<file path="src/rtl/operand_stack_if.sv">
// Operand stack bus: command inputs and the stack status and data outputs.
// The master issues push/pop/flush/clear_err; the stack (slave) reports TOS, NOS, count and flags.
interface operand_stack_if #(
  parameter int WIDTH = 16,
  parameter int PTR_W = 5
);
  logic             push;
  logic             pop;
  logic [WIDTH-1:0] push_data;
  logic             flush;
  logic             clear_err;
  logic [WIDTH-1:0] tos;
  logic [WIDTH-1:0] nos;
  logic [PTR_W-1:0] count;
  logic             empty;
  logic             full;
  logic             overflow_err;
  logic             underflow_err;

  modport master (
    output push, pop, push_data, flush, clear_err,
    input  tos, nos, count, empty, full, overflow_err, underflow_err
  );

  modport slave (
    input  push, pop, push_data, flush, clear_err,
    output tos, nos, count, empty, full, overflow_err, underflow_err
  );
endinterface

</file>
<file path="src/rtl/operand_stack.sv">
// LIFO operand stack with combinational TOS/NOS views and sticky overflow/underflow flags.
// mem[0] is the bottom entry; count doubles as the stack pointer.
module operand_stack #(
  parameter int WIDTH = 16,
  parameter int DEPTH = 16,
  parameter int PTR_W = 5
) (
  input  logic             clk,
  input  logic             async_reset,
  operand_stack_if.slave   bus
);

  localparam int AW = (DEPTH > 1) ? $clog2(DEPTH) : 1;

  logic [WIDTH-1:0] mem_q [DEPTH];
  logic [PTR_W-1:0] count_q, count_d;
  logic             overflow_q, overflow_d;
  logic             underflow_q, underflow_d;
  logic             mem_we;
  logic [AW-1:0]    mem_waddr;
  logic [PTR_W-1:0] tos_ptr;
  logic [PTR_W-1:0] nos_ptr;
  logic             is_empty;
  logic             is_full;

  assign is_empty = (count_q == '0);
  assign is_full  = (count_q == PTR_W'(DEPTH));
  assign tos_ptr  = count_q - PTR_W'(1);
  assign nos_ptr  = count_q - PTR_W'(2);

  always_comb begin
    count_d     = count_q;
    // A new error in this cycle overrides a simultaneous clear.
    overflow_d  = overflow_q  & ~bus.clear_err;
    underflow_d = underflow_q & ~bus.clear_err;
    mem_we      = 1'b0;
    mem_waddr   = count_q[AW-1:0];

    if (bus.flush) begin
      count_d = '0;
    end else if (bus.push && !bus.pop) begin
      if (is_full) begin
        overflow_d = 1'b1;
      end else begin
        mem_we  = 1'b1;
        count_d = count_q + PTR_W'(1);
      end
    end else if (bus.pop && !bus.push) begin
      if (is_empty) begin
        underflow_d = 1'b1;
      end else begin
        count_d = count_q - PTR_W'(1);
      end
    end else if (bus.push && bus.pop) begin
      mem_we = 1'b1;
      if (is_empty) begin
        // Replace on an empty stack degrades to a push but still flags the missing operand.
        mem_waddr   = '0;
        count_d     = PTR_W'(1);
        underflow_d = 1'b1;
      end else begin
        mem_waddr = tos_ptr[AW-1:0];
      end
    end
  end

  always_ff @(posedge clk or negedge async_reset) begin
    if (!async_reset) begin
      count_q     <= '0;
      overflow_q  <= 1'b0;
      underflow_q <= 1'b0;
    end else begin
      count_q     <= count_d;
      overflow_q  <= overflow_d;
      underflow_q <= underflow_d;
    end
  end

  // Storage is not reset; the write is suppressed while reset is held so no stale word survives.
  always_ff @(posedge clk) begin
    if (async_reset && mem_we) begin
      mem_q[mem_waddr] <= bus.push_data;
    end
  end

  assign bus.tos           = is_empty ? '0 : mem_q[tos_ptr[AW-1:0]];
  assign bus.nos           = (count_q >= PTR_W'(2)) ? mem_q[nos_ptr[AW-1:0]] : '0;
  assign bus.count         = count_q;
  assign bus.empty         = is_empty;
  assign bus.full          = is_full;
  assign bus.overflow_err  = overflow_q;
  assign bus.underflow_err = underflow_q;

endmodule

</file>
<file path="src/flat_wrapper.sv">
// flat-port wrapper written by rule: the top's interface ports become plain ports
module operand_stack_flat 
#(
  parameter int WIDTH = 16,
  parameter int DEPTH = 16,
  parameter int PTR_W = 5
)
  (clk, async_reset, bus_push, bus_pop, bus_push_data, bus_flush, bus_clear_err, bus_tos, bus_nos, bus_count, bus_empty, bus_full, bus_overflow_err, bus_underflow_err);
  operand_stack_if #(.WIDTH(WIDTH), .PTR_W(PTR_W)) bus_i ();
  input  logic clk;
  input  logic async_reset;
  input wire logic [$bits(bus_i.push)-1:0] bus_push;
  input wire logic [$bits(bus_i.pop)-1:0] bus_pop;
  input wire logic [$bits(bus_i.push_data)-1:0] bus_push_data;
  input wire logic [$bits(bus_i.flush)-1:0] bus_flush;
  input wire logic [$bits(bus_i.clear_err)-1:0] bus_clear_err;
  output wire logic [$bits(bus_i.tos)-1:0] bus_tos;
  output wire logic [$bits(bus_i.nos)-1:0] bus_nos;
  output wire logic [$bits(bus_i.count)-1:0] bus_count;
  output wire logic [$bits(bus_i.empty)-1:0] bus_empty;
  output wire logic [$bits(bus_i.full)-1:0] bus_full;
  output wire logic [$bits(bus_i.overflow_err)-1:0] bus_overflow_err;
  output wire logic [$bits(bus_i.underflow_err)-1:0] bus_underflow_err;
  assign bus_i.push = bus_push;
  assign bus_i.pop = bus_pop;
  assign bus_i.push_data = bus_push_data;
  assign bus_i.flush = bus_flush;
  assign bus_i.clear_err = bus_clear_err;
  assign bus_tos = bus_i.tos;
  assign bus_nos = bus_i.nos;
  assign bus_count = bus_i.count;
  assign bus_empty = bus_i.empty;
  assign bus_full = bus_i.full;
  assign bus_overflow_err = bus_i.overflow_err;
  assign bus_underflow_err = bus_i.underflow_err;
  operand_stack #(.WIDTH(WIDTH), .DEPTH(DEPTH), .PTR_W(PTR_W)) u_core (.clk(clk), .async_reset(async_reset), .bus(bus_i));
endmodule
</file>
<file path="config.mk">
export PLATFORM = asap7
export DESIGN_NAME = operand_stack_flat
export DESIGN_NICKNAME = d
export VERILOG_FILES = /design/src/rtl/operand_stack_if.sv /design/src/rtl/operand_stack.sv /design/src/flat_wrapper.sv
export SDC_FILE = /design/constraint.sdc
export NUM_CORES = 1
export LEC_CHECK = 0
export BUFFER_PORTS_ARGS = -buffer_cell BUFx3_ASAP7_75t_R
export CAP_MARGIN = 0
export CORE_MARGIN = 1
export CORE_UTILIZATION = 35
export CORNER = TC
export DETAILED_ROUTE_END_ITERATION = 7
export PLACE_DENSITY = 0.58
export SYNTH_ARGS = -nofsm -noshare
export SYNTH_HDL_FRONTEND = slang
export SYNTH_SLANG_ARGS = --single-unit
</file>
<file path="constraint.sdc">
# times in ps, capacitances in fF
create_clock -name clk -period 947 [get_ports clk]
set_input_delay 236.75 -clock clk [delete_from_list [all_inputs] [get_ports clk]]
set_output_delay 236.75 -clock clk [all_outputs]
set_load 1 [all_outputs]
</file>
<file path="asap7_excerpts/config.mk">
# Excerpt of asap7/config.mk
# The design's config.mk overrides what is set with ?=.
export DONT_USE_CELLS          = *x1p*_ASAP7* *xp*_ASAP7*
export DONT_USE_CELLS          += SDF* ICG*
export IO_PLACER_H             ?= M4
export IO_PLACER_V             ?= M5
export PLACE_DENSITY ?= 0.60
export MIN_ROUTING_LAYER       ?= M2
export MIN_CLK_ROUTING_LAYER   ?= M4
export MAX_ROUTING_LAYER       ?= M7
</file>
<file path="asap7_excerpts/tech.lef">
# Excerpt of asap7/lef/asap7_tech_1x_201209.lef
LAYER M2
  TYPE ROUTING ;
  DIRECTION HORIZONTAL ;
  WIDTH 0.018 ;
  PITCH 0.045 0.036 ;
END M2
LAYER M3
  TYPE ROUTING ;
  DIRECTION VERTICAL ;
  PITCH 0.036 ;
  WIDTH 0.018 ;
END M3
LAYER M4
  TYPE ROUTING ;
  DIRECTION HORIZONTAL ;
  PITCH 0.048 ;
  WIDTH 0.024 ;
END M4
LAYER M5
  TYPE ROUTING ;
  DIRECTION VERTICAL ;
  PITCH 0.048 ;
  WIDTH 0.024 ;
END M5
LAYER M6
  TYPE ROUTING ;
  DIRECTION HORIZONTAL ;
  PITCH 0.064 ;
  WIDTH 0.032 ;
END M6
LAYER M7
  TYPE ROUTING ;
  DIRECTION VERTICAL ;
  PITCH 0.064 ;
  WIDTH 0.032 ;
  TYPE ROUTING ;
  DIRECTION VERTICAL ;
END M7
# Excerpt of asap7/lef/asap7sc7p5t_28_R_1x_220121a.lef
SITE asap7sc7p5t
  CLASS CORE ;
  SIZE 0.054 BY 0.270 ;
END asap7sc7p5t
</file>
<file path="asap7_excerpts/setRC.tcl">
# Excerpt of asap7/setRC.tcl
# Resistance in kohm and capacitance in fF, per um of wire. Final timing uses extracted values instead.
set_layer_rc -layer M2 -resistance 4.62311E-02 -capacitance 1.84542E-01
set_layer_rc -layer M3 -resistance 3.63251E-02 -capacitance 1.53955E-01
set_layer_rc -layer M4 -resistance 2.03083E-02 -capacitance 1.89434E-01
set_layer_rc -layer M5 -resistance 1.93005E-02 -capacitance 1.71593E-01
set_layer_rc -layer M6 -resistance 1.18619E-02 -capacitance 1.76146E-01
set_layer_rc -layer M7 -resistance 1.25311E-02 -capacitance 1.47030E-01
set_wire_rc -signal -resistance 3.23151E-02 -capacitance 1.73323E-01
set_wire_rc -clock -resistance 5.13971E-02 -capacitance 1.44549E-01
</file>
<file path="asap7_excerpts/cells.lib">
/* Excerpt of the cell library that the flow read, with its values unchanged. It holds, for a
   selection of cell families, the type with the most instances after synthesis of run 1. It also
   covers part of the worst setup path after layout of run 1. Some of that path's arcs have their
   delay table, with only the index points near the path's slews and loads. Where several tables fit
   an arc's edges, the slowest sets its delay; tables that set no delay on this path are left out.
   All files have the units and conditions of the first. Everything else is left out. */
/* asap7/lib/NLDM/asap7sc7p5t_INVBUF_RVT_TT_nldm_220122.lib.gz */
library (asap7sc7p5t_INVBUF_RVT_TT_nldm_211120) {
  delay_model : table_lookup;
  capacitive_load_unit (1,ff);
  leakage_power_unit : "1pW";
  time_unit : "1ps";
  voltage_unit : "1V";
  nom_temperature : 25;
  nom_voltage : 0.7;
  operating_conditions (PVT_0P7V_25C) {
    process : 1;
    temperature : 25;
    voltage : 0.7;
  }
  lu_table_template (delay_template_7x7_x1) {
    variable_1 : input_net_transition;
    variable_2 : total_output_net_capacitance;
  }
  cell (BUFx10_ASAP7_75t_R) {
    area : 0.20412;
    pin (Y) {
      direction : output;
      function : "A";
      timing () {
        related_pin : "A";
        timing_sense : positive_unate;
        timing_type : combinational;
        cell_rise (delay_template_7x7_x1) {
          index_1 ("80, 160");
          index_2 ("46.08, 92.16");
          values ( \
            "58.7507, 77.9199", \
            "71.3263, 90.4453" \
          );
        }
      }
    }
    pin (A) {
      direction : input;
      capacitance : 1.20694;
    }
  }
  cell (BUFx2_ASAP7_75t_R) {
    area : 0.0729;
    leakage_power () {
      value : 136.426;
    }
    pin (Y) {
      direction : output;
      function : "A";
    }
    pin (A) {
      direction : input;
      capacitance : 0.534279;
    }
  }
  cell (BUFx3_ASAP7_75t_R) {
    area : 0.08748;
    pin (Y) {
      direction : output;
      function : "A";
      timing () {
        related_pin : "A";
        timing_sense : positive_unate;
        timing_type : combinational;
        cell_fall (delay_template_7x7_x1) {
          index_1 ("10, 20, 40");
          index_2 ("1.44, 2.88");
          values ( \
            "18.3329, 20.5664", \
            "22.0225, 24.2364", \
            "28.2286, 30.5576" \
          );
        }
      }
    }
    pin (A) {
      direction : input;
      capacitance : 0.62959;
    }
  }
  cell (INVx1_ASAP7_75t_R) {
    area : 0.04374;
    leakage_power () {
      value : 51.1588;
    }
    pin (Y) {
      direction : output;
      function : "!A";
    }
    pin (A) {
      direction : input;
      capacitance : 0.619928;
    }
  }
}
/* asap7/lib/NLDM/asap7sc7p5t_OA_RVT_TT_nldm_211120.lib.gz */
library (asap7sc7p5t_OA_RVT_TT_nldm_211120) {
  lu_table_template (delay_template_7x7_x1) {
    variable_1 : input_net_transition;
    variable_2 : total_output_net_capacitance;
  }
  cell (OA211x2_ASAP7_75t_R) {
    area : 0.11664;
    pin (Y) {
      direction : output;
      function : "(A1 * B * C) + (A2 * B * C)";
      timing () {
        related_pin : "B";
        timing_sense : positive_unate;
        timing_type : combinational;
        when : "(A1 * A2 * C)";
        cell_fall (delay_template_7x7_x1) {
          index_1 ("10, 20, 40, 80, 160, 320");
          index_2 ("1.44, 2.88");
          values ( \
            "36.8354, 40.8781", \
            "40.1358, 44.159", \
            "47.7278, 51.6978", \
            "61.6576, 65.7377", \
            "82.877, 87.5061", \
            "113.474, 118.779" \
          );
        }
      }
    }
    pin (A1) {
      direction : input;
      capacitance : 0.488092;
    }
    pin (A2) {
      direction : input;
      capacitance : 0.516908;
    }
    pin (B) {
      direction : input;
      capacitance : 0.393812;
    }
    pin (C) {
      direction : input;
      capacitance : 0.404454;
    }
  }
  cell (OA21x2_ASAP7_75t_R) {
    area : 0.10206;
    leakage_power () {
      value : 177.822;
    }
    pin (Y) {
      direction : output;
      function : "(A1 * B) + (A2 * B)";
    }
    pin (A1) {
      direction : input;
      capacitance : 0.554684;
    }
    pin (A2) {
      direction : input;
      capacitance : 0.584891;
    }
    pin (B) {
      direction : input;
      capacitance : 0.572654;
    }
  }
}
/* asap7/lib/NLDM/asap7sc7p5t_SEQ_RVT_TT_nldm_220123.lib */
library (asap7sc7p5t_SEQ_RVT_TT_nldm_220123) {
  lu_table_template (delay_template_7x7) {
    variable_1 : input_net_transition;
    variable_2 : total_output_net_capacitance;
  }
  cell (DFFASRHQNx1_ASAP7_75t_R) {
    area : 0.37908;
    pin (QN) {
      direction : output;
      function : "IQN";
      timing () {
        related_pin : "CLK";
        timing_sense : non_unate;
        timing_type : rising_edge;
        cell_rise (delay_template_7x7) {
          index_1 ("10, 20, 40");
          index_2 ("5.76, 11.52");
          values ( \
            "80.8384, 105.117", \
            "84.197, 108.496", \
            "89.7751, 114.05" \
          );
        }
      }
    }
    pin (CLK) {
      direction : input;
      capacitance : 0.462899;
    }
    pin (D) {
      direction : input;
      capacitance : 0.561679;
    }
    pin (RESETN) {
      direction : input;
      capacitance : 0.73979;
    }
    pin (SETN) {
      direction : input;
      capacitance : 1.07945;
    }
    ff (IQN,IQNN) {
      clear : "!SETN";
      clocked_on : "CLK";
      next_state : "!D";
      preset : "!RESETN";
    }
  }
  cell (DFFHQNx1_ASAP7_75t_R) {
    area : 0.2916;
    leakage_power () {
      value : 229.737;
    }
    pin (QN) {
      direction : output;
      function : "IQN";
    }
    pin (CLK) {
      direction : input;
      capacitance : 0.474736;
    }
    pin (D) {
      direction : input;
      capacitance : 0.558822;
    }
    ff (IQN,IQNN) {
      clocked_on : "CLK";
      next_state : "!D";
    }
  }
}
/* asap7/lib/NLDM/asap7sc7p5t_SIMPLE_RVT_TT_nldm_211120.lib.gz */
library (asap7sc7p5t_SIMPLE_RVT_TT_nldm_211120) {
  lu_table_template (delay_template_7x7_x1) {
    variable_1 : input_net_transition;
    variable_2 : total_output_net_capacitance;
  }
  cell (NOR2x1_ASAP7_75t_R) {
    area : 0.08748;
    pin (Y) {
      direction : output;
      function : "(!A * !B)";
      timing () {
        related_pin : "B";
        timing_sense : negative_unate;
        timing_type : combinational;
        cell_fall (delay_template_7x7_x1) {
          index_1 ("40, 80, 160, 320");
          index_2 ("23.04, 46.08");
          values ( \
            "92.5107, 166.811", \
            "107.044, 181.205", \
            "135.964, 210.14", \
            "184.665, 268.804" \
          );
        }
      }
    }
    pin (A) {
      direction : input;
      capacitance : 1.00136;
    }
    pin (B) {
      direction : input;
      capacitance : 1.01718;
    }
  }
  cell (OR4x1_ASAP7_75t_R) {
    area : 0.10206;
    pin (Y) {
      direction : output;
      function : "(A) + (B) + (C) + (D)";
      timing () {
        related_pin : "C";
        timing_sense : positive_unate;
        timing_type : combinational;
        cell_fall (delay_template_7x7_x1) {
          index_1 ("10, 20");
          index_2 ("0.72, 1.44");
          values ( \
            "37.0221, 41.0928", \
            "39.0437, 43.1296" \
          );
        }
      }
    }
    pin (A) {
      direction : input;
      capacitance : 0.596175;
    }
    pin (B) {
      direction : input;
      capacitance : 0.551855;
    }
    pin (C) {
      direction : input;
      capacitance : 0.547777;
    }
    pin (D) {
      direction : input;
      capacitance : 0.567232;
    }
  }
  cell (OR5x1_ASAP7_75t_R) {
    area : 0.11664;
    leakage_power () {
      value : 76.8221;
    }
    pin (Y) {
      direction : output;
      function : "(A) + (B) + (C) + (D) + (E)";
    }
    pin (A) {
      direction : input;
      capacitance : 0.516661;
    }
    pin (B) {
      direction : input;
      capacitance : 0.469667;
    }
    pin (C) {
      direction : input;
      capacitance : 0.468006;
    }
    pin (D) {
      direction : input;
      capacitance : 0.468636;
    }
    pin (E) {
      direction : input;
      capacitance : 0.505944;
    }
  }
}
</file>
# Yosys cells after proc, flatten, opt, wreduce, memory -nomap -nowiden
# Memory sizes are Yosys's and may differ from the RTL's.
# Index checks and enable logic that the tools add are counted.
[word_totals]
mem_count = 1
wordCells = 53
ram_bits = 256
register_bits = 7
inputBits = 22
out_inout_bits = 41
[mem_list]
columns = ["name", "depth", "width", "rd", "rd_clocked_by_memory_dff", "write_ports", "line_no", "text"]
rows = [
  ["u_core.mem_q", 16, 16, 2, 0, 1, "operand_stack.sv:15", "logic [WIDTH-1:0] mem_q [DEPTH];"],
]
[op_classes]
addsub = 3
order_cmp = 1
n_mux = 29
bitwise_logic = 3
n_eq_ne = 3
reduce_logical = 10
[ops]
columns = ["operator", "n"]
rows = [
  ["5-bit two-way mux", 7],
  ["16-bit two-way mux", 2],
  ["4-bit two-way mux", 5],
  ["1-bit two-way mux", 15],
  ["4-bit nonzero test", 2],
  ["5-bit by 1-bit adder with 5-bit output (second input constant)", 1],
  ["5-bit equality test (second input constant)", 1],
  ["5-bit by 2-bit greater-or-equal comparator with 1-bit output (second input constant)", 1],
  ["5-bit logical NOT", 1],
  ["5-bit by 1-bit subtractor with 5-bit output (second input constant)", 1],
  ["1-bit logical AND", 4],
  ["4-bit inequality test (second input constant)", 1],
  ["4-bit AND reduction", 1],
  ["4-bit by 2-bit subtractor with 4-bit output (second input constant)", 1],
  ["3-bit inequality test (second input constant)", 1],
  ["1-bit bitwise AND", 2],
  ["1-bit logical NOT", 2],
  ["1-bit inverter", 1],
]

# Depth between registers and ports, before layout
# Gate-level depths: netlist of run 1.
[logic_depth]
depth_word = 8
depth_mapped = 11
ltp_nobuf = 7

# Least setup slack after synthesis of run 1
# Ideal clock, no wire load.
[synth_timing]
path_type = "flip-flop to output port"
startpoint = "register u_core.count_q[0], in the netlist u_core.bus.count[0]"
endpoint = "output port bus_tos[10]"
path_stages_with_launch = 9
n_path_buf = 4
setup_slack_ps = 411.1
arrival_ps = 299.1
required_time_ps = 710.2
cell_sequence = "DFFASRHQNx1 > BUFx2 > BUFx2 > BUFx2 > AND2x2 > BUFx2 > AO22x1 > AOI211x1 > OA21x2"
[synth_between]
elab_chain_cells = 3
elab_cells_between_ends = 4
classes_between = "1 x add/sub; 1 x mux; 1 x reduce/logical; 1 x memory"
[synth_lines]
columns = ["item", "line_no", "text"]
rows = [
  ["start, declared", "operand_stack.sv:16", "logic [PTR_W-1:0] count_q, count_d;"],
  ["start signal, assigned", "operand_stack.sv:73", "count_q <= count_d;"],
  ["5-bit by 1-bit subtractor with 5-bit output", "operand_stack.sv:28", "assign tos_ptr = count_q - PTR_W'(1);"],
  ["memory read 16 x 16 bit", "n/a", ""],
  ["16-bit two-way mux (*)", "operand_stack.sv:86", "assign bus.tos = is_empty ? '0 : mem_q[tos_ptr[AW-1:0]];"],
  ["end, declared", "flat_wrapper.sv:17", "output wire logic [$bits(bus_i.tos)-1:0] bus_tos;"],
]
# Every way passes the cells marked *; elsewhere a longest branch is shown, timed or not.

# Final worst setup path of run 1
[layout_timing]
startpoint = "register u_core.count_q[2], in the netlist u_core.bus.count[2]"
endpoint = "output port bus_nos[2]"
[layout_between]
elab_chain_cells = 3
elab_cells_between_ends = 4
classes_between = "1 x add/sub; 1 x order compare; 1 x mux; 1 x memory"
[layout_lines]
columns = ["item", "line_no", "text"]
rows = [
  ["4-bit by 2-bit subtractor with 4-bit output", "operand_stack.sv:29", "assign nos_ptr = count_q - PTR_W'(2);"],
  ["memory read 16 x 16 bit", "n/a", ""],
  ["16-bit two-way mux (*)", "operand_stack.sv:87", "assign bus.nos = (count_q >= PTR_W'(2)) ? mem_q[nos_ptr[AW-1:0]] : '0;"],
  ["end, declared", "flat_wrapper.sv:18", "output wire logic [$bits(bus_i.nos)-1:0] bus_nos;"],
]
# Marked as above.

# Cells and area after synthesis of run 1, for the excerpt's cell types
[synth_cell_usage]
columns = ["cell_type", "n", "total_area_um2"]
rows = [
  ["OA21x2", 276, 28.169],
  ["INVx1", 268, 11.722],
  ["DFFHQNx1", 256, 74.650],
  ["BUFx2", 215, 15.674],
  ["OR5x1", 194, 22.628],
  ["OA211x2", 133, 15.513],
  ["OR4x1", 43, 4.389],
  ["BUFx3", 22, 1.925],
  ["NOR2x1", 11, 0.962],
  ["DFFASRHQNx1", 7, 2.654],
  ["types not in the excerpt (32)", 640, 67.039],
  ["total", 2065, 245.323],
]

# Worst setup path after layout of run 1, arc by arc
# Extracted parasitics: loads include the wires, and delays are computed at the effective capacitance, not at the whole load.
[layout_path_start]
path_type = "flip-flop to output port"
launch_clock_arrival_ps = 86.5
[layout_arcs]
columns = ["cell_type", "pins", "edge_in_out", "input_wire_delay_ps", "input_transition_ps", "fanout", "load_cap_fF", "arc_delay_ps", "t_out_ps"]
rows = [
  ["DFFASRHQNx1", "CLK->QN", "rise->rise", 0.0, 16.2, 10, 9.08, 96.0, 182.5],
  ["BUFx10", "A->Y", "rise->rise", 0.9, 94.9, 60, 56.41, 51.8, 235.3],
  ["NOR2x1", "B->Y", "rise->fall", 38.9, 132.9, 28, 25.43, 130.8, 405.0],
  ["OA211x2", "B->Y", "fall->fall", 2.2, 204.9, 1, 0.78, 89.2, 496.5],
  ["OR4x1", "C->Y", "fall->fall", 0.1, 19.4, 1, 0.58, 38.1, 534.7],
  ["OA211x2", "B->Y", "fall->fall", 0.0, 13.9, 1, 2.21, 40.0, 574.8],
  ["BUFx3", "A->Y", "fall->fall", 0.8, 23.1, 1, 1.22, 22.6, 598.2],
]
[layout_path_end]
arrival_ps = 598.3
required_time_ps = 710.2
setup_slack_ps = 111.9

==> reports/qor.yml, run 1 <==
synthFlopType: "DFFHQNx1"
core_um2: 691.6
post_cts_resized: 0
max-vdd-ir-drop_v: 0.001738
synth_cells: 2065
syn_area_um2: 245.3
critical_path.endpoint_type: "output pin"
slowest_delay_ps: 131
power.share.sequential: 0.369
clock_power_share: 0.164
finalSetupTns_ps: 0
cp_common_cell: "OA211x2"
globalRoute.busiestLayer: "M2"
synthToLayoutAreaGrowth_pct: 1.207
r2r_slack_ps: 233
hold_violations: 0
final_cells: 2179
dieArea_um2: 810.8
p_comb_frac: 0.467
slew_viol_final: 0
reg2reg_depth: 8
switchingPower_uw: 602.8
drt_iter0_markers: 573
outcome: "completed"
cts_inserted_buffers: 17
use_m4: 0.03809
numClockSinks: 263
cts_tree: "done"
final_nets: 1949
startpoint_type: "flip-flop"
setup_viol: 0
fmax_mhz: 1198
crit_required_ps: 710
path_clk_slew_ps: 16
cp_num_buf_inv: 2
wl_mm: 7.893
via_per_inst: 9.592
yosysTopAreaCell: "DFFHQNx1"
setup.worst_path.class: "flip-flop to output pin"
synth.avg_cell_area_um2: 0.1188
reg2reg_to: "u_core.mem_q[9][14]"
wire_per_inst_um: 3.622
synth_top_area_share: 0.3043
rsz0062_at_grt: "false"
die_h_um: 28.47
path_max_fanout: 60
drive_above_1_share: 0.3363
clockRootBuffer: "BUFx8"
netlist_top_cells_area: "DFFHQNx1 (30%), OA21x2 (11%), OR5x1 (9.2%), BUFx2 (6.4%), OA211x2 (6.3%)"
fin_area_um2: 248.3
dpl.cell_count: 2151
min_to: "u_core.bus.overflow_err"
synth_cell_types: 42
intPower_mw: 1.035
hpwl_mm: 4.561
cap_violations: 0
grt_pass1_wl_mm: 11.17
finClkSkew_ps: 8.333
rows: 97
postRouteAntennaNets: 0
tightest_slew_ps: 268.5
clk_latency_ps: 88
clock_tree.buffer_depth: 3
grt_pass1_vias: 17463
cts_hold_buf: 0
cp_cell_sequence: "BUFx10 > NOR2x1 > OA211x2 > OR4x1 > OA211x2 > BUFx3"
critPathTopFamily: "simple AND/OR/NAND/NOR gates"
crit_slowest_cell: "NOR2x1"
num_vias: 20900
period_minus_slack_ps: 835.1
use_m3: 0.2272
postCtsSetupBuffers: 0
gp_congestion: 0.5814
hold_path_depth: 2
io_pins: 63
dpl_cell_area_um2: 241.5
io_buffers: 62
period_share: 0.8818
maxSlewHeadroom: 0.1609
p_sw_frac: 0.3679
ys_ff_latch: 263
antenna_cells: 0
drtPass1Iterations: 4
worstHoldStart: "u_core.bus.overflow_err"
r2r_start: "u_core.bus.count[2]"
yosysSeqAreaShare: 0.3151
power_leakage_nw: 219.5
ys_async_sr_fraction: 0.02662
p_per_area_mw_per_mm2: 6599
post-route-drc-count: 0
m2_usage: 0.2641
track_usage: 0.1124
initial_core_util: 0.3547
worst_ep_arrival_time_ps: 598
grt_max_degree: 179
hold_path_class: "flip-flop to flip-flop"
grt_overflow: 0
cts-htree-levels: 1
yosysWarnings: 1
die_w_um: 28.47
[how the worst max path moves through the flow]
stage,endpoint,from,cells past startpoint
6_report,bus_nos[2],u_core.bus.count[2],6
5_1_grt,bus_nos[2],u_core.bus.count[2],6
4_1_cts,bus_nos[2],u_core.bus.count[1],6
3_5_place_dp,bus_nos[2],u_core.bus.count[1],6
3_3_place_gp,bus_nos[2],u_core.bus.count[1],6
2_1_floorplan,bus_tos[10],u_core.bus.count[0],8
[kinds of logic (layout without fill, tap and decap cells)]
group,Yosys count,in the layout,share of synthesized area
xor gates and xnor gates,7,7,0.004576
and+or+nand+nor,594,594,0.2458
other,1,7,0.0001783
AOI/OAI and AO/OA,680,680,0.3070
DFF,263,263,0.3151
buffers and inverters,520,385,0.1274
[cell usage after synthesis, types with 15 or more instances]
| cell type | n |
|---|---|
| AO221x1 | 23 |
| BUFx2 | 215 |
| INVx1 | 268 |
| AND4x1 | 76 |
| OR3x1 | 21 |
| AO21x1 | 149 |
| OA211x2 | 133 |
| AOI211x1 | 15 |
| BUFx3 | 22 |
| OA222x2 | 23 |
| NAND2x1 | 119 |
| OR5x1 | 194 |
| DFFHQNx1 | 256 |
| OR4x1 | 43 |
| AND3x1 | 47 |
| AND2x2 | 59 |
| OA21x2 | 276 |
[tightest hold or removal path: stages (launching register included)]
cell and delay [ps]:
DFFASRHQNx1 52, INVx1 10, AO32x1 20
[metal layers]
layer | wire, um | vias to the layer above
M1 | - | 7316
M2 | 2905 | 11636
M3 | 3776 | 1824
M4 | 1051 | 120
M5 | 151 | 2
M6 | 3 | 2
M7 | 4 | -
[metrics by stage]
| step | worst slack [ps] | util | hold WS, ps | total power [mW] |
|---|---|---|---|---|
| after floorplan | 411.1 | - | 66.27 | 1.241 |
| after global placement | 240.5 | 0.3493 | 67.83 | 1.364 |
| after detailed placement | 234.7 | 0.3493 | 68.08 | 1.367 |
| after CTS | 138.0 | 0.3590 | 67.89 | 1.630 |
| after global routing | 111.0 | 0.3590 | 69.88 | 1.681 |
| final | 111.9 | 0.3590 | 68.46 | 1.638 |
[final cells by class]
type / count / area, um2
Clock buffer: 26 / 6.590
Clock inverter: 2 / 0.1458
Fill cell: 3227 / 443.3
Inverter: 269 / 11.84
Multi-Input combinational cell: 1281 / 136.7
Sequential cell: 263 / 77.30
Tap cell: 243 / 7.086
Tie cell: 7 / 0.3062
Timing Repair Buffer: 88 / 8.281
[power by group through the flow]
stage	registers (mW)	clock network (mW)	logic (mW)
after floorplan	0.602	0	0.639
after global placement	0.615	0	0.749
after detailed placement	0.616	0	0.752
after CTS	0.604	0.270	0.755
after global routing	0.609	0.279	0.792
final	0.604	0.270	0.765
[layout by cell type, fill, tap and decap left out, types with 4 or more instances in the layout]
| cell type | count |
|---|---|
| DFFASRHQNx1 | 7 |
| OR3x1 | 21 |
| AOI21x1 | 13 |
| AND4x2 | 6 |
| NOR2x1 | 11 |
| AO21x1 | 148 |
| AO221x1 | 23 |
| AO211x2 | 6 |
| AND4x1 | 76 |
| AO32x1 | 13 |
| BUFx10 | 9 |
| NAND3x1 | 5 |
| DFFHQNx1 | 256 |
| BUFx3 | 80 |
| OA211x2 | 133 |
| AO22x1 | 8 |
| BUFx16f | 14 |
| OR4x1 | 43 |
| OA22x2 | 9 |
| OA222x2 | 23 |
| NAND2x1 | 119 |
| AND2x2 | 59 |
| BUFx6f | 6 |
| AND3x1 | 47 |
| OAI21x1 | 5 |
| OR2x2 | 8 |
| INVx3 | 4 |
| INVx1 | 266 |
| OR5x1 | 194 |
| XNOR2x2 | 6 |
| AOI211x1 | 15 |
| TIEHIx1 | 7 |
| OA21x2 | 276 |
[state kept, by name, summed over array words and instances (netlist names)]
register / cells
u_core.bus.underflow_err: 1
u_core.bus.overflow_err: 1
u_core.mem_q: 256
u_core.bus.count: 5
(Power assumes the default switching activity.)
==> inputs of run 2 (changes only) <==
- ABC_AREA: unset -> 1
==> run 2 against run 1 <==
Effect of this change:
- worst hold slack got worse by 3.1 ps
- non-clock buffer count increased by 22
- utilization about the same
- clock skew increased by 0.061 ps
- total power decreased by 29%
- global-route usage decreased by 0.99 points
- final cell count increased by 17%
- critical endpoint is now bus_tos[6]
- combinational power decreased by 41%
- wire length increased by 3.5%
- synthesized cell count increased by 15%
- clock power decreased by 6%
- sequential cell count unchanged
- largest power group is now registers
==> reports/qor.yml, run 2 <==
critPathTopFamily: "simple AND/OR/NAND/NOR gates"
cts-htree-levels: 1  # unchanged
path_clk_slew_ps: 18  # about the same
layout_commonest_cell: "NAND2x1"
drtPass1Iterations: 4  # unchanged
power.share.sequential: 0.394  # +0.025
yosysTopAreaCell: "DFFHQNx1"
slew_viol_final: 0  # unchanged
p_sw_frac: 0.4023  # +0.03437
tightest_slew_ps: 277.7  # +9.202 ps
max-vdd-ir-drop_v: 0.001483  # -15%
fmax_mhz: 1238  # +3.4%
r2r_start: "u_core.bus.count[0]"
cp_cell_sequence: "AND2x2 > NOR2x1 > BUFx3 > AND2x2 > OA21x2 > OAI21x1 > AOI21x1 > BUFx3"
initial_core_util: 0.3514  # -0.003330
p_total_mw: 1.171  # -29%
yosysSeqAreaShare: 0.2681  # -0.04705
globalRoute.busiestLayer: "M2"
final_nets: 2298  # +18%
use_m4: 0.01832  # -0.01977
rows: 106  # +9.3%
cts_inserted_buffers: 17  # unchanged
wire_per_inst_um: 3.201  # -12%
post_cts_resized: 0  # unchanged
hpwl_mm: 4.842  # +6.2%
largest_reg_flops: 256  # unchanged
gp_congestion: 0.5650  # -2.8%
yosys-top-cells-count: "NAND2x1 (350), OAI21x1 (345), INVx1 (277), NAND3x1 (259), DFFHQNx1 (256)"
antenna_cells: 0  # unchanged
ys_ff_latch: 263  # unchanged
finalSetupTns_ps: 0  # unchanged
numClockSinks: 263  # unchanged
clk_latency_ps: 88  # about the same
synth.avg_cell_area_um2: 0.1213  # +2.1%
post-route-drc-count: 0  # unchanged
cts_tree: "done"
die_h_um: 30.70  # +7.8%
power_leakage_nw: 245.7  # +12%
io_pins: 63  # unchanged
yosysWarnings: 1  # unchanged
switchingPower_uw: 470.9  # -22%
dpl_cell_area_um2: 288.4  # +19%
synthFlopType: "DFFHQNx1"
m2_length_mm: 3.064  # +5.5%
intPower_uw: 699.5  # -32%
cap_violations: 0  # unchanged
syn_area_um2: 288.4  # +18%
via_per_inst: 8.353  # -13%
die_w_um: 30.70  # +7.8%
hold_violations: 0  # unchanged
m2_usage: 0.2362  # -0.02788
place_ws_ps: 242.8  # +8.058 ps
grt_max_degree: 158  # -12%
wl_mm: 8.170  # +3.5%
p_comb_frac: 0.389  # -0.078
postRouteAntennaNets: 0  # unchanged
io_buffers: 62  # unchanged
crit_start: "u_core.bus.count[0]"
synth.most_common_cell: "NAND2x1"
path_max_fanout: 53  # -12%
m3_length_mm: 4.178  # +11%
clock_power_share: 0.217  # +0.053
postCtsSetupBuffers: 0  # unchanged
reg2reg_to: "u_core.mem_q[9][13]"
r2r_slack_ps: 246  # +12 ps
finClkSkew_ps: 8.395  # +0.06144 ps
slowest_delay_ps: 102  # -29 ps
synth_top_area_share: 0.2589  # -0.04543
use_m3: 0.2218  # -0.005441
period_share: 0.8529  # -0.02894
drive_above_1_share: 0.09099  # -0.2453
min_to: "u_core.mem_q[5][4]"
grt_overflow: 0  # unchanged
regMostFlops: "u_core.mem_q"
rsz0062_at_grt: "false"
reg2reg_depth: 8  # unchanged
period_minus_slack_ps: 807.7  # -27.40 ps
maxSlewHeadroom: 0.1321  # -0.02876
wl_m4_um: 727  # -31%
synthToLayoutAreaGrowth_pct: 2.139
ys_async_sr_fraction: 0.02662  # unchanged
outcome: "completed"
setup_viol: 0  # unchanged
worst_ep_arrival_time_ps: 571  # -27 ps
synth_cells: 2378  # +15%
fin_ws_ps: 139.3  # +27.40 ps
cts_hold_buf: 0  # unchanged
crit_slowest_cell: "DFFASRHQNx1"
startpoint_type: "flip-flop"
cp_num_buf_inv: 2  # unchanged
drt_iter0_markers: 304  # -47%
synth_cell_types: 31  # -26%
setup.worst_path.class: "flip-flop to output pin"
crit_required_ps: 710  # about the same
num_vias: 21316  # +2.0%
dieArea_um2: 942.7  # +16%
track_usage: 0.1026  # -0.009878
netlist_top_cells_area: "DFFHQNx1 (26%), NAND3x1 (14%), OAI21x1 (14%), NAND2x1 (11%), AO21x1 (7.7%)"
grt_pass1_wl_mm: 11.81  # +5.7%
grt_pass1_vias: 19050  # +9.1%
fin_area_um2: 294.5  # +19%
critical_path.endpoint_type: "output pin"
clock_tree.buffer_depth: 3  # unchanged
layout_common_cells: "NAND2x1 (350), OAI21x1 (345), INVx1 (275)"
core_um2: 820.7  # +19%
hold_path_depth: 3  # +1
clockRootBuffer: "BUFx8"
p_per_area_mw_per_mm2: 3974  # -40%
worstHoldStart: "u_core.mem_q[5][4]"
hold_path_class: "flip-flop to flip-flop"
==> run 2: how the worst max path moves through the flow <==
| stage | to | slack [ps] | cells past startpoint |
|---|---|---|---|
| 3_5_place_dp | bus_tos[6] | 243 | 9 |
| 2_1_floorplan | bus_tos[11] | 402 | 10 |
| 5_1_grt | bus_nos[10] | 125 | 8 |
| 6_report | bus_tos[6] | 139 | 8 |
| 3_3_place_gp | bus_tos[6] | 245 | 8 |
| 4_1_cts | bus_tos[6] | 147 | 8 |
==> run 2: power groups by stage <==
stage                     clock [mW]  sequential, mW  combinational, mW
after floorplan                    0           0.467              0.389
after global placement             0           0.472              0.448
after detailed placement           0           0.473              0.451
after CTS                      0.256           0.462              0.452
after global routing           0.265           0.464              0.473
final                          0.254           0.462              0.455
==> run 2: kinds of logic after synthesis <==
kind of cell,Yosys count,synth area share
buffers and inverters,523,0.1099
xor gates and xnor gates,3,0.001668
other,1,0.0001517
and+or+nand+nor,729,0.2892
AOI/OAI and AO/OA,859,0.3310
DFF,263,0.2681
==> run 2: final cells by class <==
class	instances	area, um2
fill	3920	526.1
multi-input combinational	1591	179.3
sequential	263	77.30
inverter	286	12.79
timing repair buffer	110	10.91
tap	266	7.757
clock buffer	27	5.963
tie	7	0.3062
clock inverter	2	0.1895
==> run 2: tightest hold or removal path, stage by stage, from the launching register on <==
cell and delay (ps):
DFFHQNx1 48, INVx1 13, OAI21x1 9, NAND2x1 8
==> run 2: through the flow <==
step	cells	hold slack, ps	utilization
after global placement	2523	64.82	0.3514
after detailed placement	2523	64.81	0.3514
after CTS	2552	65.12	0.3589
after global routing	2552	68.31	0.3589
final	2552	65.31	0.3589
after floorplan	2384	62.04	-
==> run 2: per-layer routing <==
layer  part of all wire  vias to the layer above
M7                    0                        -
M6                    0                        0
M5                0.024                        0
M4                0.089                      115
M3                 0.51                     1323
M2                 0.38                    12231
M1                    -                     7647
==> inputs of run 3 (changes only) <==
- PLACE_DENSITY: 0.58 -> 0.61
==> run 3 against run 2 <==
Effect of this change:
- worst setup slack got worse by 48 ps
- critical path depth is the same
- largest power group unchanged
- combinational power fell by 2%
- critical path type unchanged
- register-to-register slack got worse by 30 ps
==> reports/qor.yml, run 3 (synthesized netlist as in run 2, its figures left out) <==
outcome: "completed"
rsz0062_at_grt: "false"
postCtsSetupBuffers: 0  # unchanged
synthToLayoutAreaGrowth_pct: 2.063  # about the same
period_share: 0.9036  # +0.05070
cap_violations: 0  # unchanged
path_clk_slew_ps: 19  # about the same
io_pins: 63  # unchanged
tightest_slew_ps: 284.0  # +6.288 ps
fin_area_um2: 294.3  # about the same
startpoint_type: "flip-flop"
r2r_start: "u_core.bus.count[1]"
num_vias: 21137  # -0.84%
place_ws_ps: 198.6  # -44.23 ps
grt_pass1_vias: 18710  # -1.8%
dieArea_um2: 942.7  # unchanged
via_per_inst: 8.325  # -0.33%
power_leakage_nw: 244.7  # -0.38%
worstHoldStart: "u_core.mem_q[5][4]"
core_um2: 820.7  # unchanged
final_nets: 2285  # -0.57%
hpwl_mm: 4.594  # -5.1%
reg2reg_depth: 11  # +3
grt_max_degree: 110  # -30%
hold_path_depth: 3  # unchanged
final_util: 0.3587  # about the same
largest_reg_flops: 256  # unchanged
antenna_cells: 0  # unchanged
finClkSkew_ps: 8.883  # +0.4884 ps
hold_violations: 0  # unchanged
fillerInstances: 3904  # -0.41%
cts_tree: "done"
setup_viol: 0  # unchanged
worst_ep_arrival_time_ps: 619  # +48 ps
clockRootBuffer: "BUFx8"
r2r_slack_ps: 215  # -30 ps
p_per_area_mw_per_mm2: 4067  # +2.3%
layout_common_cells: "NAND2x1 (350), OAI21x1 (345), INVx1 (275)"
drt_iter0_markers: 268  # -12%
grt_pass1_wl_mm: 11.32  # -4.1%
die_w_um: 30.70  # unchanged
crit_required_ps: 710  # about the same
grt_overflow: 0  # unchanged
fmax_mhz: 1169  # -5.6%
dpl_cell_area_um2: 287.0  # -0.50%
initial_core_util: 0.3514  # unchanged
track_usage: 0.09740  # -0.005151
max-vdd-ir-drop_v: 0.001845  # +24%
wl_mm: 7.746  # -5.2%
fin_ws_ps: 91.32  # -48.02 ps
drive_above_1_share: 0.08579  # -0.005199
holdWs_ps: 65.00  # -0.3122 ps
post-route-drc-count: 0  # unchanged
cts_inserted_buffers: 17  # unchanged
postRouteAntennaNets: 0  # unchanged
maxSlewHeadroom: 0.1124  # -0.01965
wire_per_inst_um: 3.051  # -4.7%
period_minus_slack_ps: 855.7  # +48.02 ps
layout_commonest_cell: "NAND2x1"
finalSetupTns_ps: 0  # unchanged
numClockSinks: 263  # unchanged
min_to: "u_core.mem_q[5][4]"
hold_path_class: "flip-flop to flip-flop"
clock_tree.buffer_depth: 3  # unchanged
regMostFlops: "u_core.mem_q"
post_cts_resized: 0  # unchanged
path_max_fanout: 109  # +110%
die_h_um: 30.70  # unchanged
rows: 106  # unchanged
clk_latency_ps: 87  # about the same
gp_congestion: 0.5715  # +1.2%
reg2reg_to: "u_core.mem_q[13][8]"
slew_viol_final: 0  # unchanged
critical_path.endpoint_type: "output pin"
drtPass1Iterations: 4  # unchanged
setup.worst_path.class: "flip-flop to output pin"
io_buffers: 62  # unchanged
cts_hold_buf: 0  # unchanged
cts-htree-levels: 1  # unchanged
[run 3: cell types whose count changed in the layout (fill, tap and decap cells not counted), sizes merged]
| cell | delta |
|---|---|
| BUF | -12 |
| INV | -1 |
[run 3: worst max-delay path: stages, from the launching register on]
cell and delay, ps:
DFFASRHQNx1 105, BUFx10 67, NAND3x1 71, NAND2x1 56, BUFx3 60, AO21x1 36
AO21x1 24, AOI21x1 17, BUFx3 26
[run 3: power by group]
group	total (mW)	internal, mW	switching (mW)
combinational	0.448	0.150	0.297
clock	0.288	0.160	0.127
sequential	0.462	0.418	0.0437
total	1.20	0.728	0.468
[run 3: layer usage]
layer / vias up / routed length [um] / global-route usage
M1: 7621 / - / -
M2: 12121 / 2854 / 0.2254
M3: 1264 / 4007 / 0.2129
M4: 131 / 674 / 0.01283
M5: 0 / 209 / 0.01749
M6: 0 / 0 / 0
M7: - / 0 / 0
[run 3: worst max path at each step]
stage	startpoint	to	slack, ps	cells past startpoint
after global placement	u_core.bus.count[1]	bus_nos[2]	199	9
after detailed placement	u_core.bus.count[1]	bus_nos[6]	199	8
after global routing	u_core.bus.count[1]	bus_nos[6]	75	8
after floorplan	u_core.bus.count[0]	bus_tos[11]	402	10
after CTS	u_core.bus.count[1]	bus_nos[6]	102	8
final	u_core.bus.count[0]	bus_tos[14]	91	8
[run 3: final cells by class]
class | instances | area, um2 | area share
multi-input cells | 1591 | 179.3 | 0.6093
repair buffers | 97 | 9.477 | 0.03220
clock inverters | 1 | 0.1166 | 0.0003963
flip-flops and latches | 263 | 77.30 | 0.2626
tie cells | 7 | 0.3062 | 0.001040
inverters | 286 | 12.79 | 0.04344
well taps | 266 | 7.757 | 0.02635
clock buffers | 28 | 7.246 | 0.02462
[run 3: per-stage QoR]
step | total power [mW] | cells
2_1_floorplan | 0.8559 | 2384
3_3_place_gp | 0.9138 | 2510
3_5_place_dp | 0.9180 | 2510
4_1_cts | 1.197 | 2539
5_1_grt | 1.229 | 2539
6_report | 1.197 | 2539
